--- src/rtl/btb_update_gen_pkg.sv ---
// rtl/btb_update_gen_pkg.sv - shared types and helpers for the commit-side BTB update generator
package btb_update_gen_pkg;

  localparam int BTB_UPD_FIFO_DEPTH   = 8;
  localparam int BTB_UPD_COMMIT_WIDTH = 2;

  typedef struct packed {
    logic [31:0] pc;
    logic        jal;
    logic        branch;
    logic        taken;
    logic [31:0] target;
    logic        pred_taken;
    logic [31:0] pred_target;
  } commit_cf_t;

  typedef struct packed {
    logic [31:0] pc;
    logic [31:0] pred_branch_address;
    logic        jal_inst;
    logic        branch_inst;
    logic        branch_resol;
    logic        ready;
    logic        valid;
  } rob_to_btb_bus;

  typedef struct packed {
    logic [31:0] pc;
    logic [31:0] target;
    logic        jal;
    logic        branch;
    logic        resol;
  } btb_upd_entry_t;

  function automatic logic cf_taken(commit_cf_t c);
    return c.taken | c.jal;
  endfunction

  function automatic logic cf_mispredict(commit_cf_t c);
    return (c.pred_taken != cf_taken(c)) || (cf_taken(c) && (c.pred_target != c.target));
  endfunction

  function automatic logic [31:0] cf_next_pc(commit_cf_t c);
    return cf_taken(c) ? c.target : (c.pc + 32'd4);
  endfunction

  function automatic btb_upd_entry_t cf_to_entry(commit_cf_t c);
    btb_upd_entry_t e;
    e.pc     = c.pc;
    e.target = c.target;
    e.jal    = c.jal;
    e.branch = c.branch;
    e.resol  = cf_taken(c);
    return e;
  endfunction

endpackage

--- src/rtl/btb_upd_fifo.sv ---
// rtl/btb_upd_fifo.sv - multi-push, single-pop circular buffer of BTB updates
module btb_upd_fifo
  import btb_update_gen_pkg::*;
#(
  parameter int DEPTH = 8,
  parameter int BITS  = 3,
  parameter int CW    = 2
) (
  input  logic                          clk,
  input  logic                          rst,
  input  logic [BITS:0]                 i_push_cnt,
  input  btb_upd_entry_t [CW-1:0]       i_push_data,
  input  logic                          i_pop,
  output logic [BITS:0]                 o_count,
  output logic [BITS:0]                 o_free_slots,
  output btb_upd_entry_t                o_head
);

  logic [BITS:0]  r_wr_ptr;
  logic [BITS:0]  r_rd_ptr;
  btb_upd_entry_t r_mem [DEPTH];
  logic           w_empty;

  assign w_empty      = (r_wr_ptr == r_rd_ptr);
  assign o_count      = r_wr_ptr - r_rd_ptr;
  assign o_free_slots = (BITS+1)'(DEPTH) - o_count;
  // An empty buffer forwards the oldest incoming push so it can leave in the same cycle.
  assign o_head       = w_empty ? i_push_data[0] : r_mem[r_rd_ptr[BITS-1:0]];

  always_ff @(posedge clk or negedge rst) begin
    if (!rst) begin
      r_wr_ptr <= '0;
      r_rd_ptr <= '0;
    end else begin
      r_wr_ptr <= r_wr_ptr + i_push_cnt;
      r_rd_ptr <= r_rd_ptr + (BITS+1)'(i_pop);
    end
  end

  always_ff @(posedge clk) begin
    for (int k = 0; k < CW; k++) begin
      if ((BITS+1)'(k) < i_push_cnt) begin
        r_mem[r_wr_ptr[BITS-1:0] + BITS'(k)] <= i_push_data[k];
      end
    end
  end

endmodule

--- src/rtl/btb_update_gen.sv ---
// rtl/btb_update_gen.sv - commit-side BTB update stream and mispredict redirect
// Optional statistics outputs enabled by BTB_UPD_STATS_EN.
module btb_update_gen
  import btb_update_gen_pkg::*;
#(
  parameter int COMMIT_WIDTH = BTB_UPD_COMMIT_WIDTH,
  parameter int FIFO_DEPTH   = BTB_UPD_FIFO_DEPTH,
  parameter int FIFO_BITS    = 3
) (
  input  logic                         clk,
  input  logic                         rst,
  input  logic [COMMIT_WIDTH-1:0]      commit_valid,
  input  commit_cf_t [COMMIT_WIDTH-1:0] commit_cf,
  output logic                         commit_stall,
  output rob_to_btb_bus                btb_upd,
  output logic                         redirect_valid,
  output logic [31:0]                  redirect_pc
`ifdef BTB_UPD_STATS_EN
  ,
  output logic [31:0]                  stat_cf_commits,
  output logic [31:0]                  stat_mispredicts,
  output logic [31:0]                  stat_stall_cycles
`endif
);

  localparam int LANE_W = (COMMIT_WIDTH > 1) ? $clog2(COMMIT_WIDTH) : 1;

  logic                              r_stall;
  rob_to_btb_bus                     r_upd;
  logic                              r_redir_valid;
  logic [31:0]                       r_redir_pc;

  logic [FIFO_BITS:0]                w_push_cnt;
  btb_upd_entry_t [COMMIT_WIDTH-1:0] w_push_data;
  logic [LANE_W-1:0]                 w_slot;
  logic                              w_squash;
  logic                              w_redir_hit;
  logic [31:0]                       w_redir_pc;
  logic                              w_pop;
  logic [FIFO_BITS:0]                w_count;
  logic [FIFO_BITS:0]                w_free_slots;
  logic [FIFO_BITS+1:0]              w_free_after;
  btb_upd_entry_t                    w_head;

  // Lanes scan oldest first; the first mispredict enqueues itself and squashes all younger lanes.
  always_comb begin
    w_push_cnt  = '0;
    w_push_data = '0;
    w_slot      = '0;
    w_squash    = 1'b0;
    w_redir_hit = 1'b0;
    w_redir_pc  = '0;
    for (int i = 0; i < COMMIT_WIDTH; i++) begin
      if (commit_valid[i] && !r_stall && !w_squash &&
          (commit_cf[i].jal || commit_cf[i].branch)) begin
        w_slot              = w_push_cnt[LANE_W-1:0];
        w_push_data[w_slot] = cf_to_entry(commit_cf[i]);
        w_push_cnt          = w_push_cnt + (FIFO_BITS+1)'(1);
        if (cf_mispredict(commit_cf[i])) begin
          w_squash    = 1'b1;
          w_redir_hit = 1'b1;
          w_redir_pc  = cf_next_pc(commit_cf[i]);
        end
      end
    end
  end

  assign w_pop        = (w_count != '0) || (w_push_cnt != '0);
  assign w_free_after = {1'b0, w_free_slots} - {1'b0, w_push_cnt} + (FIFO_BITS+2)'(w_pop);

  btb_upd_fifo #(
    .DEPTH (FIFO_DEPTH),
    .BITS  (FIFO_BITS),
    .CW    (COMMIT_WIDTH)
  ) u_fifo (
    .clk          (clk),
    .rst          (rst),
    .i_push_cnt   (w_push_cnt),
    .i_push_data  (w_push_data),
    .i_pop        (w_pop),
    .o_count      (w_count),
    .o_free_slots (w_free_slots),
    .o_head       (w_head)
  );

  always_ff @(posedge clk or negedge rst) begin
    if (!rst) begin
      r_stall       <= 1'b0;
      r_upd         <= '0;
      r_redir_valid <= 1'b0;
      r_redir_pc    <= '0;
    end else begin
      r_stall       <= (w_free_after < (FIFO_BITS+2)'(COMMIT_WIDTH));
      r_redir_valid <= w_redir_hit;
      if (w_redir_hit) begin
        r_redir_pc <= w_redir_pc;
      end
      if (w_pop) begin
        r_upd.pc                  <= w_head.pc;
        r_upd.pred_branch_address <= w_head.target;
        r_upd.jal_inst            <= w_head.jal;
        r_upd.branch_inst         <= w_head.branch;
        r_upd.branch_resol        <= w_head.resol;
        r_upd.ready               <= 1'b1;
        r_upd.valid               <= 1'b1;
      end else begin
        r_upd.ready <= 1'b0;
        r_upd.valid <= 1'b0;
      end
    end
  end

  assign commit_stall   = r_stall;
  assign btb_upd        = r_upd;
  assign redirect_valid = r_redir_valid;
  assign redirect_pc    = r_redir_pc;

`ifdef BTB_UPD_STATS_EN
  logic [31:0] r_stat_cf;
  logic [31:0] r_stat_mis;
  logic [31:0] r_stat_stall;
  logic [32:0] w_cf_sum;

  assign w_cf_sum = {1'b0, r_stat_cf} + 33'(w_push_cnt);

  always_ff @(posedge clk or negedge rst) begin
    if (!rst) begin
      r_stat_cf    <= '0;
      r_stat_mis   <= '0;
      r_stat_stall <= '0;
    end else begin
      r_stat_cf <= w_cf_sum[32] ? 32'hFFFF_FFFF : w_cf_sum[31:0];
      if (w_redir_hit && (r_stat_mis != 32'hFFFF_FFFF)) begin
        r_stat_mis <= r_stat_mis + 32'd1;
      end
      if (r_stall && (r_stat_stall != 32'hFFFF_FFFF)) begin
        r_stat_stall <= r_stat_stall + 32'd1;
      end
    end
  end

  assign stat_cf_commits   = r_stat_cf;
  assign stat_mispredicts  = r_stat_mis;
  assign stat_stall_cycles = r_stat_stall;
`endif

endmodule

--- config.mk ---
export PLATFORM = ihp-sg13g2
export DESIGN_NAME = btb_update_gen
export DESIGN_NICKNAME = d
export VERILOG_FILES = /design/src/rtl/btb_update_gen_pkg.sv /design/src/rtl/btb_upd_fifo.sv /design/src/rtl/btb_update_gen.sv
export SDC_FILE = /design/constraint.sdc
export NUM_CORES = 1
export LEC_CHECK = 0
export ABC_AREA = 1
export BUFFER_PORTS_ARGS = -buffer_cell sg13g2_buf_2
export CAP_MARGIN = 20
export CORE_MARGIN = 30
export CORE_UTILIZATION = 29
export CTS_CLUSTER_DIAMETER = 50
export DETAILED_ROUTE_END_ITERATION = 6
export PLACE_DENSITY = 0.52
export SETUP_SLACK_MARGIN = 0.02
export SYNTH_ARGS = -nofsm -noshare
export SYNTH_HDL_FRONTEND = slang
export SYNTH_HIERARCHICAL = 1
export SYNTH_SLANG_ARGS = --single-unit
--- constraint.sdc ---
create_clock -name clk -period 3.1 [get_ports clk]
set_input_delay 0.31 -clock clk [delete_from_list [all_inputs] [get_ports clk]]
set_output_delay 0.31 -clock clk [all_outputs]
set_load 0.005 [all_outputs]
=== Yosys cells after proc, flatten, opt, wreduce, memory -nomap -nowiden ===
Memory sizes are Yosys's and may differ from the RTL's.
Cells that the tools add are included.

* $add $sub $neg: 10
* Order comparisons: 5
* Equal/unequal tests: 5
* Mux-type cells: 23
* Bitwise logic cells: 2
* Reductions and logical operators: 17

{| class="wikitable"
|+ Operator list
! kind !! number
|-
| 2-to-1 mux 67 bit || 3
|-
| 2-to-1 mux 32 bit || 6
|-
| bitwise mux 134 bit || 1
|-
| 2-to-1 mux 134 bit || 1
|-
| demux 67 bit (select 1 bit) || 1
|-
| adder 32 x 3 -> 32 bit (second input constant) || 2
|-
| != test 32 bit || 2
|-
| 2-to-1 mux 1 bit || 9
|-
| logical AND 1 bit || 8
|-
| nonzero test 4 bit || 2
|-
| adder 5 x 1 -> 5 bit || 1
|-
| logical OR 1 bit || 5
|-
| < comparator 5 x 2 -> 1 bit (second input constant) || 1
|-
| subtractor 4 x 4 -> 5 bit || 1
|-
| adder 4 x 1 -> 4 bit || 1
|-
| adder 4 x 2 -> 4 bit || 1
|-
| == test 4 bit || 1
|-
| < comparator 1 x 2 -> 1 bit (first input constant) || 2
|-
| 2-to-1 mux 2 bit || 2
|-
| subtractor 4 bit || 1
|-
| subtractor 4 bit (first input constant) || 1
|-
| adder 3 x 1 -> 3 bit (second input constant) || 1
|-
| adder 1 x 1 -> 2 bit (second input constant) || 1
|-
| zero test 1 bit || 2
|-
| other kinds (4) || 6
|}

* Flip-flop bits (word level): 111
* Memory bits (writable): 536
* Input port bits: 204
* Output and inout port bits: 103
* Logic and storage cells: 75
* Memories kept: 1

{| class="wikitable"
|+ Memories
! name !! depth !! width !! read ports !! clocked after memory_dff !! wr ports !! line !! RTL
|-
| u_fifo.r_mem || 8 || 67 || 1 || 0 || 2 || btb_upd_fifo.sv:21 || <nowiki>btb_upd_entry_t r_mem [DEPTH];</nowiki>
|}

=== Depth between registers and ports, before layout ===
Gate-level depths: netlist (run 1).

* Depth after elaboration: 13
* Mapped depth: 23

=== By module ===
The synthesis (run 1) kept the hierarchy.

{| class="wikitable"
|+ By module, submodules not included
! module !! instances !! cells an instance !! area each (um^2) !! sequential area each (um^2)
|-
| btb_upd_fifo || 1 || 4311 || 58642.5 || 26649.9
|-
| btb_update_gen || 1 || 1090 || 13926.8 || 4996.9
|}

=== Least setup slack after synthesis (run 1) ===
OpenSTA, ideal clock, no wires.

* Path kind: input-to-reg
* Start point: in commit_cf[50] (netlist bit)
* End point: mem u_fifo/r_mem[6][59] (netlist bit)
* Library setup time: 0.127 ns
* Arrival time: 2.268 ns
* Required time: 2.973 ns
* Path slack: 0.706 ns
* Cell stages on the path: 19
* Path buffers: 4
* Path through: xor2_1 > nor4_1 > nand4_1 > or2_1 > nor4_1 > nor2_1 > inv_1 > nand2_1 > buf_1 > nor2_1 > inv_1 > buf_1 > buf_1 > nor2_1 > buf_1 > inv_1 > nor2_1 > o21ai_1 > o21ai_1

{| class="wikitable"
|+ RTL lines
! item !! line !! RTL
|-
| from (decl) || btb_update_gen.sv:13 || <nowiki>input commit_cf_t [COMMIT_WIDTH-1:0] commit_cf,</nowiki>
|-
| to (decl) || btb_upd_fifo.sv:21 ||
|}

==> results of run 1 <==
==> critical path, cell delays in order <==
cell,delay (ns)
buf_2,0.10
nor2_1,0.09
buf_4,0.11
inv_1,0.07
o21ai_1,0.05
nand3b_1,0.11
nor4_1,0.19
nand4_1,0.14
nor4_1,0.21
nor2_1,0.09
inv_1,0.09
nand2_1,0.09
buf_1,0.13
nor2_1,0.11
nor3_2,0.09
nand2b_2,0.08
and2_1,0.13
buf_1,0.31
buf_1,0.27
a22oi_1,0.13
o21ai_1,0.06
==> through the flow <==
| step | power (mW) | utilization | instances | cell area, µm² | hold WS [ns] |
|---|---|---|---|---|---|
| 2_1_floorplan | 28.17 | - | 5940 | 76480 | 0.2638 |
| 3_3_place_gp | 34.53 | 0.3335 | 6654 | 83150 | 0.2812 |
| 3_5_place_dp | 34.75 | 0.3336 | 6656 | 83160 | 0.2854 |
| 4_1_cts | 47.75 | 0.3708 | 6916 | 92450 | 0.08272 |
| 5_1_grt | 50.37 | 0.3708 | 6916 | 92450 | 0.08218 |
| 6_report | 47.69 | 0.3708 | 6916 | 92450 | 0.1720 |
==> power by group <==
group | internal (mW) | switching, mW
sequential | 16.9 | 1.30
combinational | 6.42 | 10.2
clock | 9.24 | 3.71
total | 32.5 | 15.2
==> layout make-up <==
type                            instances  area [µm²]  area share
Clock buffer                          204        8862     0.09585
Clock inverter                         56       428.2    0.004632
Inverter                              550        3017     0.03264
Multi-Input combinational cell       3687       32580      0.3525
Sequential cell                       646       31650      0.3423
Tie cell                              541        3926     0.04247
Timing Repair Buffer                 1232       11990      0.1296
==> state kept, by name, indices dropped and copies added (netlist names) <==
signal	count
u_fifo/r_mem	536
redirect_valid	1
u_fifo/r_wr_ptr	4
btb_upd	68
u_fifo/r_rd_ptr	4
commit_stall	1
redirect_pc	32
==> per-layer routing <==
layer | global-route usage | vias up | routed length [µm]
Metal2 | 0.2118 | 19270 | 110700
Metal4 | 0.005790 | 38 | 12150
Metal3 | 0.1744 | 1329 | 118000
Metal5 | 0.0005479 | - | 631
Metal1 | - | 20860 | -
==> cell usage in the layout, fill, tap and decap left out, drive strengths merged <==
master	instances
inv	606
a21o	8
tiehi	536
nand2	831
nand2b	17
nor2b	15
o21ai	961
nand4	18
a221oi	70
nor4	8
nand3b	2
nand3	452
a22oi	82
xnor2	42
dfrbpq	646
nor3	38
and2	7
a21oi	489
buf	1436
nor2	559
mux2	67
tielo	5
or2	1
xor2	20
==> worst paths after layout <==
path | slack (ns) | cells past startpoint | to
setup / recovery | 0.43 | 21 | u_fifo/r_mem[3][40]
hold / removal | 0.17 | 3 | redirect_pc[26]
setup reg to reg | 0.50 | 18 | u_fifo/r_mem[6][25]
hold reg to reg | 0.29 | 2 | u_fifo/r_mem[6][65]
max in group asynchronous | 2.05 | 4 | redirect_valid
min in group asynchronous | 0.25 | 1 | redirect_pc[19]
==> cell families (layout without fill, tap and decap cells) <==
family                 Yosys count  count (layout)  share of synthesized area
AO/OA/AOI/OAI                 1610            1610                     0.2089
XOR/XNOR                        62              62                    0.01240
buffers and inverters         1066            2042                     0.1147
flip-flops                     646             646                     0.4361
multiplexers                    67              67                    0.01675
other                            2             541                  0.0002000
AND/OR/NAND/NOR               1948            1948                     0.2109
==> summary.txt, run 1 <==
Status
  – Run status: complete, but fails checks
  – Failing checks: max-fanout violations

Timing
  – Final Hold Viols: 0
  – Slew @ Worst Pin: a little over 0.5 ns
  – Period utilization: 0.8622
  – Clk_skew: roughly 0.0076 ns
  – Slew Limit Fails: 0
  – Setup-failing EPs final: 0
  – Setup WS post-layout: 0.4271 ns
  – Final critical-path required period: roughly 2.7 ns
  – Setup TNS: 0 ns
  – Max Fclk: between 300 and 400 MHz
  – RSZ-0062 raised after global routing: false
  – Pins over their fanout limit: 1
  – Worst relative slew slack: 0.7978

Worst setup path
  – Reg2Reg Launch Point: commit_stall
  – Crit end category: flip-flop
  – Critical path type: input pin to flip-flop
  – Critical path arrival: 2.96 ns
  – CP startpoint: commit_cf[67]
  – CP startpoint kind: input pin
  – CP Data Required Time: 3.38 ns
  – Worst-path maximum fanout: 8

Global route
  – First-pass GRT wire length: 338100 µm
  – Total gr overflow: 0
  – Largest net degree at the start of global routing: 17
  – Total track usage: 0.09733
  – Initial antenna violation count: 0
  – Vias in the first global route: just over 40000

Routing
  – DR iter-0 viols: around 2700
  – Final ANT Viol Nets: 0
  – Routed wire length: 241500 µm
  – Via count: ~41000
  – Via-per-instance ratio: around 6
  – DRC viols: 0
  – DR WL/cell: between 30 and 40 µm
  – First-pass detailed-route iteration total: 5

Floorplan
  – IO Count: around 310
  – N_taps: 0
  – Die Area: 0.3139 mm²
  – Placeable Area: between 0.2 and 0.25 mm²
  – Chip height: ~560 µm
  – Initial core utilization: 0.2911
  – Number of cell rows: approximately 130
  – Die width: 560.3 µm

Placed design
  – Gpl congestion: 0.5656
  – Post-Place Setup Slack: ~0.064 ns
  – Hpwl dp: 197900 µm
  – IO buf count: roughly 300

Clock tree
  – Total CTS buffers: 172
  – CTS tree: done
  – Clock sink count: 646
  – Htree depth: 5
  – Hold buffers post-CTS: 0
  – Max clock buf depth: 4
  – Clk Tree Root Cell: buf_16
  – Post-CTS Setup Inserts: 0
  – Reg clk slew, reported paths: around 0.020 ns
  – Post_cts resized: 0
  – Clock Latency Late Sink: ~0.42 ns

Cells and area
  – Share of cells above drive strength 1: 0.1317
  – Antenna Cells: 0
  – P&R area growth vs syn: 27.39%
  – # nets final: about 7000
  – Fill cells: between 15000 and 20000

Logic synthesis
  – Register area share after synthesis: 0.4361
  – Top post-synthesis cells by count: 961 x o21ai_1, 827 x nand2_1, 646 x dfrbpq_1
  – Largest cells by area after synthesis: dfrbpq_1 44%, o21ai_1 12%, nand2_1 8.3%
  – Top_reg_cell synth: dfrbpq_1
  – Synth warn: 4
  – Synthesized cell area: 0.07257 mm²
  – Post-synth top area cell: dfrbpq_1
  – Cells after Synth: between 5000 and 6000
  – Syn Area/Cell: ~13 µm²
  – Synth unique cells: 33
  – Top-count cell post-synth: o21ai_1
  – Synth Register Bits: 646
  – Synth top area share: 0.4361

Power and ir drop
  – Peak supply drop: approximately 14 mV
  – Power per standard cell area: slightly above 500 mW/mm²
  – Static Leakage: around 10000 nW

Min path
  – HP Start: commit_cf[59]
  – HP Class: input pin to flip-flop

Job
  – Max cap viols: 0
Power figures use the tool's default switching activity.
==> run 2, diff against run 1 <==
--- a/config.mk
+++ b/config.mk
@@ -10,6 +10,7 @@
 export CAP_MARGIN = 20
 export CORE_MARGIN = 30
 export CORE_UTILIZATION = 29
+export CTS_BUF_LIST = sg13g2_buf_8
 export CTS_CLUSTER_DIAMETER = 50
 export DETAILED_ROUTE_END_ITERATION = 6
 export PLACE_DENSITY = 0.52
==> run 2 against run 1 <==
Compared with the run above:
- the run still ends with max-fanout violations unresolved
- maximum frequency up 2.6%
- combinational power about the same
- clock skew up 0.012 ns
- critical path type unchanged
- largest power group unchanged
- highest routed layer unchanged
==> summary.txt, run 2 (synthesis gave the netlist of run 1 again) <==
Floorplan
  – Placeable Area: 0.2493 mm² (unchanged)
  – Number of cell rows: 132 (unchanged)
  – Die Area: 0.3139 mm² (unchanged)
  – Die width: 560.3 µm (unchanged)
  – N_taps: 0 (unchanged)
  – IO Count: 307 (unchanged)
  – Chip height: 560.3 µm (unchanged)
  – Initial core utilization: 0.2911 (unchanged)

Cells and area
  – Fill cells: 16620 (+2.3%)
  – Fin cells: 6916 (unchanged)
  – Commonest non-fill, non-tap cell in the layout: o21ai_1
  – Largest register FFs: 536 (unchanged)
  – P&R area growth vs syn: 21.65%
  – # nets final: 7034 (unchanged)
  – Share of cells above drive strength 1: 0.1317 (unchanged)
  – Multi-input gate area: 0.03258 mm² (unchanged)
  – Seq. cell area: 0.03165 mm² (unchanged)
  – Antenna Cells: 0 (unchanged)
  – Commonest cells after routing, fill and taps aside: 961 x o21ai_1, 827 x nand2_1, 646 x dfrbpq_1

Global route
  – Vias in the first global route: 40960 (-0.11%)
  – Largest net degree at the start of global routing: 17 (unchanged)
  – Total gr overflow: 0 (unchanged)
  – Initial antenna violation count: 0 (unchanged)
  – First-pass GRT wire length: 337400 µm (-0.22%)
  – Total track usage: 0.09706 (-0.0002797)

Routing
  – DRC viols: 0 (unchanged)
  – Routed wire length: 241200 µm (-0.13%)
  – DR WL/cell: 34.87 µm (-0.13%)
  – First-pass detailed-route iteration total: 5 (unchanged)
  – DR iter-0 viols: 2556 (-3.8%)
  – Final ANT Viol Nets: 0 (unchanged)
  – Via count: 41480 (-0.027%)
  – Via-per-instance ratio: 5.998 (about the same)

Timing
  – Max Fclk: 384.0 MHz (+2.6%)
  – Setup-failing EPs final: 0 (unchanged)
  – Clk_skew: 0.01931 ns (+0.01170 ns)
  – RSZ-0062 raised after global routing: false
  – Period utilization: 0.8402 (-0.02207)
  – Pins over their fanout limit: 1 (unchanged)
  – Final Hold Viols: 0 (unchanged)
  – Slew @ Worst Pin: 0.5089 ns (+0.001944 ns)
  – Worst relative slew slack: 0.7970 (about the same)
  – Setup TNS: 0 ns (unchanged)
  – WHS: 0.1276 ns (-0.04436 ns)
  – Final critical-path required period: 2.604 ns (-0.06842 ns)
  – Slew Limit Fails: 0 (unchanged)

Job
  – Max cap viols: 0 (unchanged)

Placed design
  – IO buf count: 306 (unchanged)
  – Cell count after placement: 6656 (unchanged)
  – Hpwl dp: 197900 µm (unchanged)
  – Gpl congestion: 0.5656 (unchanged)

Power and ir drop
  – Switching share of total power: 0.3399 (+0.02182)
  – Gate power share: 0.390 (+0.042)
  – Power per standard cell area: 480.7 mW/mm² (-6.8%)
  – Peak supply drop: 13.85 mV (+0.38%)
  – Static Leakage: 10460 nW (+1.1%)
  – Sequential share of power: 0.428 (+0.047)
  – Switching Power: 14.42 mW (-4.9%)
  – Clk network pwr share: 0.182 (-0.090)
  – Internal power: 28.00 mW (-14%)

Worst setup path
  – Critical path arrival: 2.93 ns (-0.03 ns)
  – Critical path type: input pin to flip-flop
  – CP Data Required Time: 3.43 ns (+0.05 ns)
  – Crit end category: flip-flop
  – Worst-path maximum fanout: 8 (unchanged)
  – CP startpoint kind: input pin

Clock tree
  – Max clock buf depth: 4 (unchanged)
  – CTS tree: done
  – Post-CTS Setup Inserts: 0 (unchanged)
  – Total CTS buffers: 172 (unchanged)
  – Hold buffers post-CTS: 0 (unchanged)
  – Htree depth: 5 (unchanged)
  – Clk Tree Root Cell: buf_8
  – Post_cts resized: 0 (unchanged)
  – Clock sink count: 646 (unchanged)
  – Clock Latency Late Sink: 0.47 ns (+0.05 ns)
  – Reg clk slew, reported paths: 0.03 ns (about the same)

Status
  – Failing checks: max-fanout violations
  – Run status: complete, but fails checks

Min path
  – HP Class: input pin to flip-flop
-- run 2: metal layers --
layer,GRT usage,wire length (µm)
Metal2,0.2113,111300
Metal3,0.1739,117200
Metal4,0.004740,11320
Metal5,0.001354,1315
-- run 2: layout make-up --
type	count	share of cell area
multi-input combinational	3687	0.3691
clock buffer	195	0.05210
tie	541	0.04447
timing repair buffer	1232	0.1358
sequential	646	0.3585
clock inverter	65	0.005960
inverter	550	0.03418
-- run 2: stage by stage --
stage               utilization  area [µm²]  worst slack, ns  total power [mW]
detailed placement       0.3336       83160          0.06404             34.75
global placement         0.3335       83150           0.2230             34.53
finish                   0.3541       88290           0.4955             42.44
CTS                      0.3541       88290           0.4474             42.48
global route             0.3541       88290           0.2051             45.10
floorplan                     -       76480           0.7055             28.17
-- run 2: power by group through the flow --
stage / sequential (mW) / combinational [mW] / clock, mW
2_1_floorplan: 17.7 / 10.4 / 0
3_3_place_gp: 18.2 / 16.3 / 0
3_5_place_dp: 18.2 / 16.5 / 0
4_1_cts: 18.2 / 16.6 / 7.73
5_1_grt: 18.4 / 18.5 / 8.14
6_report: 18.1 / 16.6 / 7.74
-- run 2: worst paths after layout --
path,start,endpoint,slack (ns),depth (start not counted)
max in group asynchronous,rst,redirect_pc[7],2.08,4
hold / removal,commit_cf[59],redirect_pc[26],0.13,3
min in group asynchronous,rst,redirect_pc[19],0.19,1
hold reg to reg,u_fifo/r_mem[6][54],u_fifo/r_mem[6][54],0.30,2
setup reg to reg,commit_stall,u_fifo/r_mem[3][40],0.51,18
setup / recovery,commit_cf[67],u_fifo/r_mem[3][40],0.50,21
-- run 2: critical path, cell delays in order --
cell,delay [ns]
buf_2,0.10
nor2_1,0.08
buf_4,0.11
inv_1,0.07
o21ai_1,0.06
nand3b_1,0.11
nor4_1,0.19
nand4_1,0.14
nor4_1,0.19
nor2_1,0.08
inv_1,0.08
nand2_1,0.09
buf_1,0.13
nor2_1,0.11
nor3_2,0.09
nand2b_2,0.08
and2_1,0.13
buf_1,0.30
buf_1,0.27
a22oi_1,0.13
o21ai_1,0.06
==> run 3, diff against run 2 <==
==> constraint.sdc (replaced) <==
create_clock -name clk -period 2.7 [get_ports clk]
set_input_delay 0.27 -clock clk [delete_from_list [all_inputs] [get_ports clk]]
set_output_delay 0.27 -clock clk [all_outputs]
set_load 0.005 [all_outputs]
==> run 3 against run 2 <==
Compared with the run above:
- the flow still finishes with violations (max-fanout violations)
- sequential power rose by 15%
- largest cell class unchanged
- largest power group unchanged
- first-iteration DRC count rose by 4.7%
- critical endpoint is now u_fifo/r_mem[2][41]
- utilization rose by 1.8 points
- final area rose by 5.0%
- die area did not move
- critical path type unchanged
- setup slack got worse by 0.34 ns
- routed wire length rose by 2.5%
- clock skew rose by 0.0072 ns
- sequential share of layout area fell by 1.7 points
- flip-flop and latch count did not move
- register-to-register slack got worse by 0.29 ns
==> summary.txt, run 3 (synthesis gave the netlist of run 1 again) <==
Floorplan
  – Die Area: 0.3139 mm² (unchanged)
  – Placeable Area: 0.2493 mm² (unchanged)
  – Die width: 560.3 µm (unchanged)
  – Number of cell rows: 132 (unchanged)
  – IO Count: 307 (unchanged)
  – Initial core utilization: 0.2911 (unchanged)
  – Chip height: 560.3 µm (unchanged)
  – N_taps: 0 (unchanged)

Worst setup path
  – R2r endpoint: u_fifo/r_mem[1][38]
  – Critical path arrival: 2.86 ns (-0.07 ns)
  – Reg2Reg Launch Point: commit_stall
  – CP Data Required Time: 3.02 ns (-0.41 ns)
  – Worst R2R Setup Slack: 0.22 ns (-0.29 ns)
  – CP startpoint kind: input pin
  – Critical path type: input pin to flip-flop
  – Worst-path maximum fanout: 8 (unchanged)
  – Reg2reg path depth: 17 (-1)
  – Crit end category: flip-flop

Routing
  – Routed wire length: 247200 µm (+2.5%)
  – DR WL/cell: 34.82 µm (-0.14%)
  – Via-per-instance ratio: 5.962 (-0.59%)
  – Via count: 42330 (+2.1%)
  – DR iter-0 viols: 2675 (+4.7%)
  – First-pass detailed-route iteration total: 5 (unchanged)
  – DRC viols: 0 (unchanged)
  – Final ANT Viol Nets: 0 (unchanged)

Cells and area
  – Fill cells: 16410 (-1.2%)
  – Multi-input gate area: 0.03259 mm² (about the same)
  – Commonest cells after routing, fill and taps aside: 961 x o21ai_1, 826 x nand2_1, 646 x dfrbpq_1
  – Commonest non-fill, non-tap cell in the layout: o21ai_1
  – P&R area growth vs syn: 27.68%
  – # nets final: 7221 (+2.7%)
  – Share of cells above drive strength 1: 0.1577 (+0.02602)
  – Antenna Cells: 0 (unchanged)
  – Seq. cell area: 0.03165 mm² (unchanged)
  – Fin cells: 7100 (+2.7%)
  – Largest register FFs: 536 (unchanged)

Placed design
  – Cell count after placement: 6840 (+2.8%)
  – IO buf count: 306 (unchanged)
  – Hpwl dp: 203700 µm (+3.0%)
  – Gpl congestion: 0.5720 (+1.1%)

Power and ir drop
  – Peak supply drop: 24.73 mV (+79%)
  – Power, Total: 50.39 mW (+19%)
  – Power per standard cell area: 543.8 mW/mm² (+13%)
  – Static Leakage: 10280 nW (-1.7%)

Timing
  – Pins over their fanout limit: 1 (unchanged)
  – Clk_skew: 0.02651 ns (+0.007201 ns)
  – Max Fclk: 393.2 MHz
  – Setup-failing EPs final: 0 (unchanged)
  – RSZ-0062 raised after global routing: false
  – Slew Limit Fails: 0 (unchanged)
  – Final Hold Viols: 0 (unchanged)
  – Period utilization: 0.9420
  – Worst relative slew slack: 0.8023 (+0.005296)
  – Final critical-path required period: between 2 and 3 ns
  – Slew @ Worst Pin: 0.4956 ns (-0.01328 ns)
  – WHS: 0.1138 ns (-0.01376 ns)

Clock tree
  – Clk Tree Root Cell: buf_8
  – CTS tree: done
  – Clock sink count: 646 (unchanged)
  – Total CTS buffers: 174 (+1.2%)
  – Post-CTS Setup Inserts: 0 (unchanged)
  – Clock Latency Late Sink: 0.48 ns (about the same)
  – Max clock buf depth: 4 (unchanged)
  – Htree depth: 5 (unchanged)
  – Reg clk slew, reported paths: 0.03 ns (about the same)

Global route
  – Initial antenna violation count: 0 (unchanged)
  – First-pass GRT wire length: 346500 µm (+2.7%)
  – GRT Max-Usage Layer: Metal2
  – GR Metal4 Demand/Resource: 0.003361 (-0.001379)
  – Grt Metal3 use: 0.1787 (+0.004818)
  – Vias in the first global route: 41970 (+2.5%)
  – Largest net degree at the start of global routing: 17 (unchanged)
  – Grt Metal2 use: 0.2182 (+0.006906)
  – Total gr overflow: 0 (unchanged)
  – Total track usage: 0.09955 (+0.002491)

Status
  – Failing checks: max-fanout violations
  – Run status: complete, but fails checks

Min path
  – HP Start: commit_cf[69]
  – HP Class: input pin to flip-flop
  – Hold path depth: 5 (+2)
  – Worst hold endpoint: redirect_pc[1]

Job
  – Max cap viols: 0 (unchanged)
## run 3: critical path, cell delays in order
cell	delay (ns)
buf_2	0.07
inv_1	0.09
a22oi_1	0.24
buf_8	0.14
nand3_1	0.08
nor3_1	0.12
buf_2	0.13
nand2_1	0.06
nor4_1	0.18
nor2_1	0.09
inv_1	0.07
nand2_2	0.10
buf_1	0.11
xnor2_1	0.10
nand2b_2	0.17
buf_1	0.11
nand2_1	0.05
buf_1	0.12
buf_8	0.12
buf_8	0.09
buf_2	0.17
nand3_1	0.12
o21ai_1	0.07
## run 3: worst max path at each step
stage	to	startpoint	slack [ns]
after CTS	u_fifo/r_mem[2][41]	commit_cf[44]	0.10
after detailed placement	u_fifo/r_mem[2][41]	commit_cf[44]	-0.41
after global routing	redirect_pc[31]	commit_cf[170]	0.05
final	u_fifo/r_mem[2][41]	commit_cf[37]	0.16
after global placement	u_fifo/r_mem[0][66]	commit_cf[44]	-0.23
after floorplan	u_fifo/r_mem[6][59]	commit_cf[50]	0.35
## run 3: cell type report
class / instances / area share
multi-input cells: 3687 / 0.3517
clock inverters: 64 / 0.005541
flip-flops and latches: 646 / 0.3415
tie cells: 541 / 0.04237
clock buffers: 195 / 0.04964
inverters: 550 / 0.03256
repair buffers: 1417 / 0.1767
## run 3: layer usage
layer / share of wire / wire, µm
Metal4: 0.045 / 11140
Metal5: 0.0040 / 1001
Metal2: 0.46 / 114700
Metal3: 0.49 / 120400
## run 3: metrics by stage
step                setup slack (ns)  instance area (µm²)    util  setup TNS [ns]
finish                        0.1567                92660  0.3717               0
global route                 0.05307                92660  0.3717               0
CTS                           0.1040                92640  0.3716               0
detailed placement           -0.4102                87520  0.3511         -108.19
global placement             -0.2335                87500  0.3509          -54.17
floorplan                     0.3455                76480       -               0
## run 3: repair_timing
| item | CTS | global route |
|---|---|---|
| gates resized for setup | 0 | 4 |
| hold buffers | 0 | 1 |
| setup endpoints to repair | 0 | 26 |
| hold endpoints to repair | 0 | 1 |
## run 3: power breakdown
group          internal [mW]  total (mW)  switching (mW)
registers               19.3        20.9            1.58
clock network           5.45        8.85            3.39
logic                   8.62        20.6            12.0
total                   33.4        50.4            17.0
